File: src/rtl/sys_defs.sv
// Shared system definitions: bus command encodings, instruction-cache geometry
// constants and the cache line entry type.
package sys_defs;

    localparam int XLEN = 32;

    typedef enum logic [1:0] {
        BUS_NONE = 2'd0,
        BUS_LOAD = 2'd1
    } bus_command_t;

    localparam int ICACHE_LINES_DEFAULT = 32;
    localparam int ICACHE_IDX_BITS      = $clog2(ICACHE_LINES_DEFAULT);
    localparam int ICACHE_TAG_BITS      = XLEN - 3 - ICACHE_IDX_BITS;
    // Stored tags are zero-extended to this width so any line count fits.
    localparam int ICACHE_TAG_MAX_BITS  = XLEN - 3;

    typedef struct packed {
        logic                           valid;
        logic [ICACHE_TAG_MAX_BITS-1:0] tag;
        logic [63:0]                    data;
    } ICACHE_ENTRY;

    typedef enum logic [1:0] {
        IC_IDLE = 2'd0,
        IC_REQ  = 2'd1,
        IC_WAIT = 2'd2
    } icache_state_t;

endpackage

File: src/rtl/icache_mem.sv
// Instruction-cache line store: one asynchronous read port, one synchronous
// write port; only the valid bits are cleared by reset.
module icache_mem
    import sys_defs::*;
#(
    parameter int LINES = 32,
    parameter int IDX_W = $clog2(LINES)
) (
    input  logic             clock,
    input  logic             reset,
    input  logic [IDX_W-1:0] rd_idx,
    output ICACHE_ENTRY      rd_entry,
    input  logic             wr_en,
    input  logic [IDX_W-1:0] wr_idx,
    input  ICACHE_ENTRY      wr_entry
);

    logic [LINES-1:0]               valid_q;
    logic [ICACHE_TAG_MAX_BITS-1:0] tag_q  [LINES];
    logic [63:0]                    data_q [LINES];

    always_ff @(posedge clock) begin
        if (reset) begin
            valid_q <= '0;
        end else if (wr_en) begin
            valid_q[wr_idx] <= wr_entry.valid;
        end
    end

    always_ff @(posedge clock) begin
        if (wr_en) begin
            tag_q[wr_idx]  <= wr_entry.tag;
            data_q[wr_idx] <= wr_entry.data;
        end
    end

    always_comb begin
        rd_entry.valid = valid_q[rd_idx];
        rd_entry.tag   = tag_q[rd_idx];
        rd_entry.data  = data_q[rd_idx];
    end

endmodule

File: src/rtl/icache.sv
// Direct-mapped, blocking instruction cache with a single outstanding miss.
// Optional feature macro ICACHE_PERF_EN adds hit/miss event counters.
module icache
    import sys_defs::*;
#(
    parameter int ICACHE_LINES = ICACHE_LINES_DEFAULT
) (
    input  logic            clock,
    input  logic            reset,
    input  logic [XLEN-1:0] proc2Icache_addr,
    output logic [63:0]     Icache2proc_data,
    output logic            Icache2proc_data_valid,
    output logic [1:0]      proc2Imem_command,
    output logic [XLEN-1:0] proc2Imem_addr,
    input  logic [3:0]      Imem2proc_response,
    input  logic [63:0]     Imem2proc_data,
    input  logic [3:0]      Imem2proc_tag
`ifdef ICACHE_PERF_EN
    ,
    output logic [31:0]     icache_hits,
    output logic [31:0]     icache_misses
`endif
);

    localparam int IDX_W  = $clog2(ICACHE_LINES);
    localparam int LINE_W = XLEN - 3;

    icache_state_t    state, next_state;
    logic [LINE_W-1:0] miss_line;
    logic [3:0]        pending_tag;

    logic [IDX_W-1:0]               cur_idx;
    logic [ICACHE_TAG_MAX_BITS-1:0] cur_tag;
    ICACHE_ENTRY                    rd_entry;
    ICACHE_ENTRY                    wr_entry;
    logic                           hit;
    logic                           fill;
    logic                           unused_offset;

    assign cur_idx       = proc2Icache_addr[3 +: IDX_W];
    assign cur_tag       = ICACHE_TAG_MAX_BITS'(proc2Icache_addr[XLEN-1:3+IDX_W]);
    assign hit           = rd_entry.valid && (rd_entry.tag == cur_tag);
    assign unused_offset = ^proc2Icache_addr[2:0];

    // Only the response tag we are waiting for completes the fill.
    assign fill = (state == IC_WAIT) && (pending_tag != 4'd0) &&
                  (Imem2proc_tag == pending_tag);

    always_comb begin
        wr_entry.valid = 1'b1;
        wr_entry.tag   = ICACHE_TAG_MAX_BITS'(miss_line[LINE_W-1:IDX_W]);
        wr_entry.data  = Imem2proc_data;
    end

    icache_mem #(
        .LINES (ICACHE_LINES),
        .IDX_W (IDX_W)
    ) u_mem (
        .clock    (clock),
        .reset    (reset),
        .rd_idx   (cur_idx),
        .rd_entry (rd_entry),
        .wr_en    (fill && !reset),
        .wr_idx   (miss_line[IDX_W-1:0]),
        .wr_entry (wr_entry)
    );

    always_ff @(posedge clock) begin
        if (reset) begin
            state       <= IC_IDLE;
            miss_line   <= '0;
            pending_tag <= 4'd0;
        end else begin
            state <= next_state;
            if (state == IC_IDLE && !hit) begin
                miss_line <= proc2Icache_addr[XLEN-1:3];
            end
            if (state == IC_REQ && Imem2proc_response != 4'd0) begin
                pending_tag <= Imem2proc_response;
            end else if (fill) begin
                pending_tag <= 4'd0;
            end
        end
    end

    always_comb begin
        next_state        = state;
        proc2Imem_command = BUS_NONE;
        proc2Imem_addr    = '0;
        case (state)
            IC_IDLE: begin
                if (!hit) next_state = IC_REQ;
            end
            IC_REQ: begin
                proc2Imem_command = BUS_LOAD;
                proc2Imem_addr    = {miss_line, 3'b000};
                if (Imem2proc_response != 4'd0) next_state = IC_WAIT;
            end
            IC_WAIT: begin
                if (fill) next_state = IC_IDLE;
            end
            default: next_state = IC_IDLE;
        endcase
        // Outputs are held quiet for the whole reset cycle.
        if (reset) begin
            proc2Imem_command = BUS_NONE;
            proc2Imem_addr    = '0;
        end
    end

    assign Icache2proc_data_valid = hit && !reset;
    assign Icache2proc_data       = Icache2proc_data_valid ? rd_entry.data : 64'd0;

`ifdef ICACHE_PERF_EN
    always_ff @(posedge clock) begin
        if (reset) begin
            icache_hits   <= 32'd0;
            icache_misses <= 32'd0;
        end else if (state == IC_IDLE) begin
            if (hit) icache_hits   <= icache_hits + 32'd1;
            else     icache_misses <= icache_misses + 32'd1;
        end
    end
`endif

endmodule

File: config.mk
export PLATFORM = asap7
export DESIGN_NAME = icache
export DESIGN_NICKNAME = d
export VERILOG_FILES = /design/src/rtl/sys_defs.sv /design/src/rtl/icache_mem.sv /design/src/rtl/icache.sv
export SDC_FILE = /design/constraint.sdc
export NUM_CORES = 2
export LEC_CHECK = 0
export ABC_AREA = 1
export BUFFER_PORTS_ARGS = -buffer_cell BUFx2_ASAP7_75t_R
export CORE_MARGIN = 0.75
export CORE_UTILIZATION = 30
export CORNER = TC
export DETAILED_ROUTE_END_ITERATION = 10
export PLACE_DENSITY_LB_ADDON = 0.3
export SETUP_SLACK_MARGIN = 50.0
export SYNTH_ARGS = -nofsm -noshare
export SYNTH_HDL_FRONTEND = slang
export SYNTH_SLANG_ARGS = --single-unit
File: constraint.sdc
# times in ps, capacitances in fF
create_clock -name clock -period 1250 [get_ports clock]
set_input_delay 125 -clock clock [delete_from_list [all_inputs] [get_ports clock]]
set_output_delay 125 -clock clock [all_outputs]
set_load 2 [all_outputs]
File: asap7_excerpts/config.mk
# From asap7/config.mk (excerpt)
# The design's config.mk overrides what is set with ?=.
export DONT_USE_CELLS          = *x1p*_ASAP7* *xp*_ASAP7*
export DONT_USE_CELLS          += SDF* ICG*
export PLACE_DENSITY ?= 0.60
export MIN_ROUTING_LAYER       ?= M2
export MIN_CLK_ROUTING_LAYER   ?= M4
export MAX_ROUTING_LAYER       ?= M7
File: asap7_excerpts/tech.lef
# From asap7/lef/asap7_tech_1x_201209.lef (excerpt)
LAYER M2
  TYPE ROUTING ;
  DIRECTION HORIZONTAL ;
  WIDTH 0.018 ;
  PITCH 0.045 0.036 ;
END M2
LAYER M3
  TYPE ROUTING ;
  DIRECTION VERTICAL ;
  PITCH 0.036 ;
  WIDTH 0.018 ;
END M3
LAYER M4
  TYPE ROUTING ;
  DIRECTION HORIZONTAL ;
  PITCH 0.048 ;
  WIDTH 0.024 ;
END M4
LAYER M5
  TYPE ROUTING ;
  DIRECTION VERTICAL ;
  PITCH 0.048 ;
  WIDTH 0.024 ;
END M5
LAYER M6
  TYPE ROUTING ;
  DIRECTION HORIZONTAL ;
  PITCH 0.064 ;
  WIDTH 0.032 ;
END M6
LAYER M7
  TYPE ROUTING ;
  DIRECTION VERTICAL ;
  PITCH 0.064 ;
  WIDTH 0.032 ;
  TYPE ROUTING ;
  DIRECTION VERTICAL ;
END M7
# From asap7/lef/asap7sc7p5t_28_R_1x_220121a.lef (excerpt)
SITE asap7sc7p5t
  CLASS CORE ;
  SIZE 0.054 BY 0.270 ;
END asap7sc7p5t
File: asap7_excerpts/setRC.tcl
# From asap7/setRC.tcl (excerpt)
# kohm/um and fF/um, for estimates until the routed wires are extracted.
set_layer_rc -layer M2 -resistance 4.62311E-02 -capacitance 1.84542E-01
set_layer_rc -layer M3 -resistance 3.63251E-02 -capacitance 1.53955E-01
set_layer_rc -layer M4 -resistance 2.03083E-02 -capacitance 1.89434E-01
set_layer_rc -layer M5 -resistance 1.93005E-02 -capacitance 1.71593E-01
set_layer_rc -layer M6 -resistance 1.18619E-02 -capacitance 1.76146E-01
set_layer_rc -layer M7 -resistance 1.25311E-02 -capacitance 1.47030E-01
set_wire_rc -signal -resistance 3.23151E-02 -capacitance 1.73323E-01
set_wire_rc -clock -resistance 5.13971E-02 -capacitance 1.44549E-01
File: asap7_excerpts/cells.lib
/* An excerpt, not the whole library; the values are those that the flow read. Cells: for some kinds
   of gate, the type with the most total area after synthesis. Some cells of the worst setup path
   after synthesis are included. Some of that path's arcs have their delay table, in full. Of an
   arc's conditions, only those that set its delay on the path are kept. Units and nominal
   conditions, the same in each file, are given once. Other cells, attributes and tables are
   omitted. */
/* asap7/lib/NLDM/asap7sc7p5t_AO_RVT_TT_nldm_211120.lib.gz */
library (asap7sc7p5t_AO_RVT_TT_nldm_211120) {
  delay_model : table_lookup;
  capacitive_load_unit (1,ff);
  leakage_power_unit : "1pW";
  time_unit : "1ps";
  voltage_unit : "1V";
  nom_temperature : 25;
  nom_voltage : 0.7;
  operating_conditions (PVT_0P7V_25C) {
    process : 1;
    temperature : 25;
    voltage : 0.7;
  }
  cell (AO21x1_ASAP7_75t_R) {
    area : 0.08748;
    leakage_power () {
      value : 121.333;
    }
    pin (Y) {
      direction : output;
      function : "(A1 * A2) + (B)";
    }
    pin (A1) {
      direction : input;
      capacitance : 0.556025;
    }
    pin (A2) {
      direction : input;
      capacitance : 0.57002;
    }
    pin (B) {
      direction : input;
      capacitance : 0.570737;
    }
  }
}
/* asap7/lib/NLDM/asap7sc7p5t_INVBUF_RVT_TT_nldm_220122.lib.gz */
library (asap7sc7p5t_INVBUF_RVT_TT_nldm_211120) {
  cell (BUFx2_ASAP7_75t_R) {
    area : 0.0729;
    leakage_power () {
      value : 136.426;
    }
    pin (Y) {
      direction : output;
      function : "A";
    }
    pin (A) {
      direction : input;
      capacitance : 0.534279;
    }
  }
}
/* asap7/lib/NLDM/asap7sc7p5t_OA_RVT_TT_nldm_211120.lib.gz */
library (asap7sc7p5t_OA_RVT_TT_nldm_211120) {
  lu_table_template (delay_template_7x7_x1) {
    variable_1 : input_net_transition;
    variable_2 : total_output_net_capacitance;
  }
  cell (OAI21x1_ASAP7_75t_R) {
    area : 0.11664;
    pin (Y) {
      direction : output;
      function : "(!A1 * !A2) + (!B)";
      timing () {
        related_pin : "B";
        timing_sense : negative_unate;
        timing_type : combinational;
        when : "(!A1 * A2)";
        cell_fall (delay_template_7x7_x1) {
          index_1 ("5, 10, 20, 40, 80, 160, 320");
          index_2 ("0.72, 1.44, 2.88, 5.76, 11.52, 23.04, 46.08");
          values ( \
            "8.22744, 10.3949, 14.5718, 22.8155, 39.2879, 71.8663, 137.19", \
            "9.81541, 11.8825, 16.1018, 24.424, 40.7615, 73.4679, 138.733", \
            "12.418, 15.0063, 19.373, 27.5656, 44.0847, 76.5652, 142.019", \
            "15.9785, 19.4435, 25.0625, 34.3845, 50.7779, 83.1818, 148.368", \
            "20.6534, 25.3402, 32.9824, 45.1841, 64.108, 96.8758, 162.109", \
            "26.772, 32.9743, 43.1117, 59.5788, 85.2036, 123.983, 189.428", \
            "34.6669, 42.8067, 56.4126, 78.2367, 112.787, 164.733, 242.815" \
          );
        }
      }
    }
    pin (A1) {
      direction : input;
      capacitance : 1.1124;
    }
    pin (A2) {
      direction : input;
      capacitance : 0.952497;
    }
    pin (B) {
      direction : input;
      capacitance : 1.25069;
    }
  }
}
/* asap7/lib/NLDM/asap7sc7p5t_SEQ_RVT_TT_nldm_220123.lib */
library (asap7sc7p5t_SEQ_RVT_TT_nldm_220123) {
  cell (DFFHQNx1_ASAP7_75t_R) {
    area : 0.2916;
    leakage_power () {
      value : 229.737;
    }
    pin (QN) {
      direction : output;
      function : "IQN";
    }
    pin (CLK) {
      direction : input;
      capacitance : 0.474736;
    }
    pin (D) {
      direction : input;
      capacitance : 0.558822;
    }
    ff (IQN,IQNN) {
      clocked_on : "CLK";
      next_state : "!D";
    }
  }
}
/* asap7/lib/NLDM/asap7sc7p5t_SIMPLE_RVT_TT_nldm_211120.lib.gz */
library (asap7sc7p5t_SIMPLE_RVT_TT_nldm_211120) {
  lu_table_template (delay_template_7x7_x1) {
    variable_1 : input_net_transition;
    variable_2 : total_output_net_capacitance;
  }
  cell (NAND2x2_ASAP7_75t_R) {
    area : 0.1458;
    pin (Y) {
      direction : output;
      function : "(!A) + (!B)";
      timing () {
        related_pin : "B";
        timing_sense : negative_unate;
        timing_type : combinational;
        cell_rise (delay_template_7x7_x1) {
          index_1 ("5, 10, 20, 40, 80, 160, 320");
          index_2 ("1.44, 2.88, 5.76, 11.52, 23.04, 46.08, 92.16");
          values ( \
            "8.55846, 11.6375, 17.5814, 29.141, 52.0179, 97.6616, 188.907", \
            "10.295, 13.3457, 19.2224, 30.8196, 53.7091, 99.3381, 190.594", \
            "13.4508, 16.9193, 22.8014, 34.3481, 57.3793, 103.087, 194.19", \
            "17.9853, 22.6464, 30.0821, 42.0118, 64.8345, 110.384, 201.503", \
            "24.4276, 30.8978, 40.9095, 56.0028, 79.8764, 125.16, 216.191", \
            "33.6499, 42.5444, 56.2274, 77.4247, 108.551, 155.981, 247.081", \
            "47.8284, 59.1631, 78.1231, 107.036, 149.713, 212.42, 307.624" \
          );
        }
      }
    }
    pin (A) {
      direction : input;
      capacitance : 1.92205;
    }
    pin (B) {
      direction : input;
      capacitance : 2.03952;
    }
  }
  cell (NOR2x1_ASAP7_75t_R) {
    area : 0.08748;
    leakage_power () {
      value : 82.0628;
    }
    pin (Y) {
      direction : output;
      function : "(!A * !B)";
    }
    pin (A) {
      direction : input;
      capacitance : 1.00136;
    }
    pin (B) {
      direction : input;
      capacitance : 1.01718;
    }
  }
}
After elaboration in Yosys (flattened, before gate mapping)
Memories as Yosys holds them, arrays and structs flattened.
Cells that the tools add are included.
{ "classes": {"order_cmp": 3, "n_eq_ne": 7, "mux": 17, "n_bitwise": 1, "reduce_logical": 15} }
{ "ops": {"columns": ["operator", "n"], "rows": [
  ["$mux W32", 2],
  ["$mux W64", 1],
  ["$or A32 B32 Y32", 1],
  ["$eq A29 B24 Y1", 1],
  ["$lt A5 B6 Y1 const B", 2],
  ["$logic_and A1 B1 Y1", 8],
  ["$mux W2", 4],
  ["$mux W4", 2],
  ["$reduce_bool A4 Y1", 2],
  ["$pmux W2 S3", 1],
  ["$bmux W1 S5", 1],
  ["$demux W1 S5", 1],
  ["$ge A5 B1 Y1 const B", 1],
  ["$mux W1", 5],
  ["$eq A4 B4 Y1", 1],
  ["$ne A2 B2 Y1 const B", 2],
  ["$reduce_and A3 Y1", 1],
  ["$eq A2 B1 Y1 const B", 1],
  ["$eq A2 B2 Y1 const B", 1],
  ["$logic_not A1 Y1", 2],
  ["$logic_not A2 Y1", 1],
  ["$ne A2 B1 Y1 const B", 1],
  ["$reduce_bool A2 Y1", 1]
]} }
{ "word_totals": {"reg_bits": 67, "ramBits": 2816, "input_bits": 106, "out_inout_bits": 99, "wordCells": 49, "mem_count": 2} }
{ "memory_table": {"columns": ["memory", "words", "width", "read_ports", "rd_clocked_by_memory_dff", "wr", "line", "source"], "rows": [
  ["u_mem.data_q", 32, 64, 1, 0, 1, "icache_mem.sv:20", "logic [63:0] data_q [LINES];"],
  ["u_mem.tag_q", 32, 24, 1, 0, 1, "icache_mem.sv:19", "logic [ICACHE_TAG_MAX_BITS-1:0] tag_q [LINES];"]
]} }

Depth between registers and ports, before layout
{ "depth": {"ltp_word": 6, "mapped_depth": 21, "depth_no_buf": 17} }

By module
From an unflattened synthesis, not the netlist that was laid out.
{ "hier_totals": {"hier_cells": 18697, "area_unflattened_um2": 2244.926} }
{ "by_module_without_submodules": {"columns": ["module", "n_inst", "cells_each", "area_each_um2"], "rows": [
  ["icache_mem", 1, 18292, 2202.571],
  ["icache", 1, 405, 42.355]
]} }

Worst setup path before layout
No wires, ideal clock.
{ "synth_timing": {"kind": "input -> output", "start": "input proc2Icache_addr[3]", "end": "output Icache2proc_data[14]", "arrival_time_ps": 481.8, "t_required_ps": 1125.0, "slack_ps": 643.2, "path_stages": 20, "cell_sequence": "BUFx6f -> INVx4 -> BUFx12f -> BUFx12f -> BUFx6f -> NAND2x2 -> AOI21x1 -> AOI21x1 -> OAI21x1 -> AOI21x1 -> NOR2x1 -> OA21x2 -> NAND2x1 -> NOR2x1 -> NAND2x1 -> NOR2x1 -> NAND3x1 -> BUFx6f -> BUFx12f -> NOR2x2"} }
{ "synth_via": {"elab_chain_len": 5, "word_cells_on_any_way": 8} }
{ "synth_rtl": {"columns": ["element", "line", "source"], "rows": [
  ["from (decl)", "icache.sv:10", "input logic [XLEN-1:0] proc2Icache_addr,"],
  ["$mem_v2 Z32 W24 or $bmux W1 S5 (tied branches)", null, null],
  ["$eq A29 B24 Y1 or $mux W1 (tied branches)", "icache.sv:42, icache_mem.sv:38", null],
  ["$logic_and A1 B1 Y1", "icache.sv:42", "assign hit = rd_entry.valid && (rd_entry.tag == cur_tag);"],
  ["$logic_and A1 B1 Y1", "icache.sv:111", "assign Icache2proc_data_valid = hit && !reset;"],
  ["$mux W64 *", "icache.sv:112", "assign Icache2proc_data = Icache2proc_data_valid ? rd_entry.data : 64'd0;"],
  ["to (decl)", "icache.sv:11", "output logic [63:0] Icache2proc_data,"]
]} }
Mark *: on every way between the ends. The rest lies on a longest branch, timed or not. The select of a mux whose other input is x is not followed.

Worst setup path in the final report
{ "layout_timing": {"start": "input proc2Icache_addr[5]", "end": "output Icache2proc_data[61]"} }
The elaborated chain is that of the path after synthesis.

Cells and area after synthesis, for the excerpt's cell types
{ "synth_cells_by_type": {"columns": ["cell_type", "n", "area_um2"], "rows": [
  ["DFFHQNx1", 2883, 840.683],
  ["AO21x1", 4780, 418.154],
  ["NOR2x1", 3248, 284.135],
  ["BUFx2", 1393, 101.550],
  ["OAI21x1", 412, 48.056],
  ["NAND2x2", 2, 0.292],
  ["types not in the excerpt (30)", 2832, 272.661],
  ["all cells", 15550, 1965.530]
]} }

Slew, load and delay along the worst setup path after synthesis
No wires, ideal clock.
{ "synth_path_start": {"kind": "input -> output", "port_arrival_ps": 125.0} }
{ "synth_path_arcs": {"columns": ["cell_type", "pins", "edge_in_out", "in_slew_ps", "load_cap_fF", "arc_delay_ps", "t_out_ps"], "rows": [
  ["BUFx6f", "A->Y", "rise->rise", 0.0, 10.80, 19.1, 144.1],
  ["INVx4", "A->Y", "rise->fall", 20.1, 3.35, 10.2, 154.3],
  ["BUFx12f", "A->Y", "fall->fall", 10.7, 10.20, 20.2, 174.5],
  ["BUFx12f", "A->Y", "fall->fall", 11.4, 9.41, 20.1, 194.6],
  ["BUFx6f", "A->Y", "fall->fall", 10.9, 10.48, 23.3, 218.0],
  ["NAND2x2", "B->Y", "fall->rise", 16.6, 1.10, 11.6, 229.6],
  ["AOI21x1", "A1->Y", "rise->fall", 18.3, 1.49, 14.5, 244.0],
  ["AOI21x1", "A2->Y", "fall->rise", 22.0, 1.25, 16.8, 260.8],
  ["OAI21x1", "B->Y", "rise->fall", 21.2, 0.96, 13.5, 274.3],
  ["AOI21x1", "A2->Y", "fall->rise", 15.4, 2.08, 18.4, 292.7],
  ["NOR2x1", "A->Y", "rise->fall", 26.4, 1.55, 18.6, 311.3],
  ["OA21x2", "A2->Y", "fall->fall", 19.6, 0.99, 27.0, 338.4],
  ["NAND2x1", "B->Y", "fall->rise", 9.9, 1.02, 11.4, 349.7],
  ["NOR2x1", "B->Y", "rise->fall", 16.9, 0.99, 12.0, 361.7],
  ["NAND2x1", "B->Y", "fall->rise", 15.1, 1.02, 13.1, 374.8],
  ["NOR2x1", "B->Y", "rise->fall", 16.7, 1.29, 13.2, 388.0],
  ["NAND3x1", "A->Y", "fall->rise", 16.8, 1.83, 18.5, 406.5],
  ["BUFx6f", "A->Y", "rise->rise", 32.9, 16.80, 33.3, 439.8],
  ["BUFx12f", "A->Y", "rise->rise", 29.3, 20.51, 28.6, 468.4],
  ["NOR2x2", "B->Y", "rise->fall", 21.6, 2.00, 13.3, 481.8]
]} }
{ "synth_path_end": {"arrival_time_ps": 481.8, "t_required_ps": 1125.0, "slack_ps": 643.2} }

==> flow_metrics.env <==
export IMPL_place_area_sq_um=1923
export IMPL_synth_most_common_cell="AO21x1"
export IMPL_yosysSeqAreaShare=0.4277
export IMPL_cp_cell_sequence="BUFx8 > INVx11 > BUFx6f > AOI21x1 > INVx1 > OAI21x1 > NOR2x1 > OAI21x1 > AOI21x1 > NOR2x1 > NOR2x1 > NAND2x1 > NOR3x1 > NAND3x1 > BUFx6f > BUFx3 > NOR2x2 > BUFx2"
export IMPL_worstMarginPinSlew_ps=321.6
export IMPL_netlist_instances=15550
export IMPL_grt_pass1_wl_mm=73.78
export IMPL_io_buffers=197
export IMPL_reg2reg_depth=10
export IMPL_dieArea_sq_um=6797
export IMPL_drt_iter0_markers=2830
export IMPL_synth_distinct_cells=36
export IMPL_chipWidth_um=82.44
export IMPL_cp_common_cell="NOR2x1"
export IMPL_synth_area_sq_um=1966
export IMPL_num_vias=132800
export IMPL_cp_start_kind="input port"
export IMPL_layout_drive_gt1_share=0.09972
export IMPL_p_per_area_nw_per_um2=2955
export IMPL_m4WireLength_mm=3.734
export IMPL_postRouteAntennaNets=0
export IMPL_r2r_start="pending_tag[1]"
export IMPL_track_usage=0.08804
export IMPL_synthTopCellsByCount="AO21x1 (4780), NOR2x1 (3248), DFFHQNx1 (2883)"
export IMPL_grt_overflow=0
export IMPL_crit_required_ps=1125
export IMPL_setup_viol=0
export IMPL_root_buffer="BUFx16f"
export IMPL_ir_worst_vdd_mv=2.425
export IMPL_holdPathStages=3
export IMPL_fin_worst_skew_ps=18.02
export IMPL_hold_start="proc2Icache_addr[24]"
export IMPL_reg2reg_to="u_mem.data_q[11][18]"
export IMPL_cpPeakStageDelay_ps=81
export IMPL_path_buf_inv=7
export IMPL_status="finished, violations left"
export IMPL_globalplace_congestion=0.5437
export IMPL_syn_avg_cell_area_sq_um=0.1264
export IMPL_firstDrtPassIters=6
export IMPL_post_cts_resize_count=0
export IMPL_wl_m3_mm=24.42
export IMPL_internal_power_uw=4571
export IMPL_fmax_mhz=979.3
export IMPL_cts_sinks=2883
export IMPL_critPathMaxFanout=90
export IMPL_maxCapViolations=0
export IMPL_synth_ff_type="DFFHQNx1"
export IMPL_place_hpwl_mm=28.49
export IMPL_ys_warn_count=1
export IMPL_end_kind="output pin"
export IMPL_switchingPower_uw=1388
export IMPL_worstHoldPathType="input port to flip-flop"
export IMPL_path_class="input port to output pin"
export IMPL_final_hold_violation_count=0
export IMPL_cts_tree="done"
export IMPL_initial_core_util=0.3010
export IMPL_seq_power_share=0.471
export IMPL_insertion_delay_ps=135
export IMPL_setup_tns_ps=0
export IMPL_ys_seq_elements=2883
export IMPL_final_area_sq_um=2017
export IMPL_drc=0
export IMPL_final_max_slew_viol_count=4
export IMPL_clkTransAtPathRegs_ps=17
export IMPL_whs_ps=30.24
export IMPL_comb_power_share=0.094
export IMPL_final_nets=14750
export IMPL_hold_path_endpoint="miss_line[21]"
export IMPL_synth_top_area_share=0.4277
export IMPL_crit_family="buffers and inverters"
export IMPL_htreeDepth=4
export IMPL_cts_root_to_sink_buffers=4
export IMPL_fin_crit_sh=0.8170
export IMPL_critPathArrivalTime_ps=896
export IMPL_timing_final_crit_period_ps=1021
export IMPL_synth_async_reset_ratio=0
export IMPL_cts_hold_buf=2
export IMPL_power_frac_clock=0.436
export IMPL_fp_row_count=299
export IMPL_rsz0062_at_grt="false"
export IMPL_post_drt_wl_per_cell_um=3.300
export IMPL_ioPinCount=205
export IMPL_synth_top_area_cell="DFFHQNx1"
export IMPL_p_sw_frac=0.2328
export IMPL_cts_setup_buffers=0
export IMPL_synthTopCellsByArea="DFFHQNx1 (43%), AO21x1 (21%), NOR2x1 (14%)"
export IMPL_crit_slowest_cell="INVx11"
export IMPL_wl_m2_mm=23.26
export IMPL_violations="max-slew violations"
export IMPL_num_antenna_cells=0
export IMPL_grt_pass1_vias=115300
export IMPL_wl_mm=52.21
export IMPL_r2r_slack_ps=587
export IMPL_relSlewSlack=-0.005068
export IMPL_cts_buffers=168
export IMPL_grt_max_degree=132
export IMPL_vias_per_cell=8.396
export IMPL_core_area_sq_um=6530
export IMPL_leakage_uw=1.808
export IMPL_area_delta_synth_final_pct=2.633
export IMPL_die_h_um=82.44
## cell usage in the layout (no fill, tap or decap), types with 25 or more instances in the layout
cell type  Yosys  layout
AO21x1      4780    4780
NOR2x1      3248    3248
DFFHQNx1    2883    2883
AOI21x1      614     614
OAI21x1      412     412
INVx1        396     393
NAND2x1      310     310
AND3x1       258     258
AND2x2       245     245
BUFx2       1393     230
OR3x1        205     205
BUFx3         80     178
BUFx24         0     165
OR2x2        135     135
OA21x2       129     129
OA211x2      106     106
BUFx6f        42      79
BUFx10         0      65
AO32x1        64      64
NAND3x1       51      51
NOR2x2        49      49
AO221x1       34      34
AOI211x1      32      32
BUFx4f        23      25
## power by group through the flow
stage                     Sequential, uW  Combinational [uW]  Clock (uW)
final                               2800                 559        2600
after global routing                2800                 587        2700
after CTS                           2810                 558        2620
after detailed placement            2890                 557           0
after global placement              2890                 557           0
after floorplan                     2890                 484           0
## worst min-delay path: stages
cell and delay (ps):
BUFx2 21, OAI21x1 14, NOR2x1 10
## area by class of cell
cell class	instances	area [sq um]
sequential	2883	840.7
fill	29120	4513
timing repair buffer	493	50.36
multi-input combinational	10690	984.4
clock inverter	29	4.549
tap	1049	30.59
inverter	401	18.37
clock buffer	271	88.18
tie	4	0.1750
## routing by layer
metal | vias up | share of wire | global-route usage
M5 | 2 | 0.015 | 0.009625
M1 | 50010 | - | -
M2 | 76620 | 0.45 | 0.2262
M3 | 5747 | 0.47 | 0.1765
M6 | 0 | 0 | 0
M4 | 450 | 0.072 | 0.01505
M7 | - | 0 | 0
## sequential cells by signal, indices dropped and copies added (netlist names)
signal         flops
u_mem.data_q    2048
u_mem.tag_q      768
u_mem.valid_q     32
miss_line         29
pending_tag        4
state              2
## worst max path at each step
stage	cells after the start	to	startpoint	slack [ps]
floorplan	20	Icache2proc_data[14]	proc2Icache_addr[3]	643
global placement	17	Icache2proc_data[61]	proc2Icache_addr[5]	215
detailed placement	18	Icache2proc_data[58]	proc2Icache_addr[5]	292
CTS	18	Icache2proc_data[58]	proc2Icache_addr[5]	292
global route	18	Icache2proc_data[55]	proc2Icache_addr[5]	216
finish	18	Icache2proc_data[61]	proc2Icache_addr[5]	229
## cell families (layout without fill, tap and decap cells)
family                    Yosys count  after routing  synth area share
DFF                              2883           2883            0.4277
buffers and inverters            1976           1194           0.07144
AOI/OAI and AO/OA                6171           6171            0.2958
and+or+nand+nor                  4513           4513            0.2045
xor gates and xnor gates            6              6         0.0004896
other                               1              4        0.00002225
## metrics by stage
stage	total power (uW)	util	setup WS, ps	cells
2_1_floorplan	3377	-	643.2	15550
5_1_grt	6084	0.3089	215.5	15820
6_report	5961	0.3089	228.8	15820
3_3_place_gp	3452	0.2944	215.1	15510
4_1_cts	5985	0.3087	291.5	15820
3_5_place_dp	3451	0.2945	292.0	15520
No activity file was read; power rests on OpenSTA's default activity.
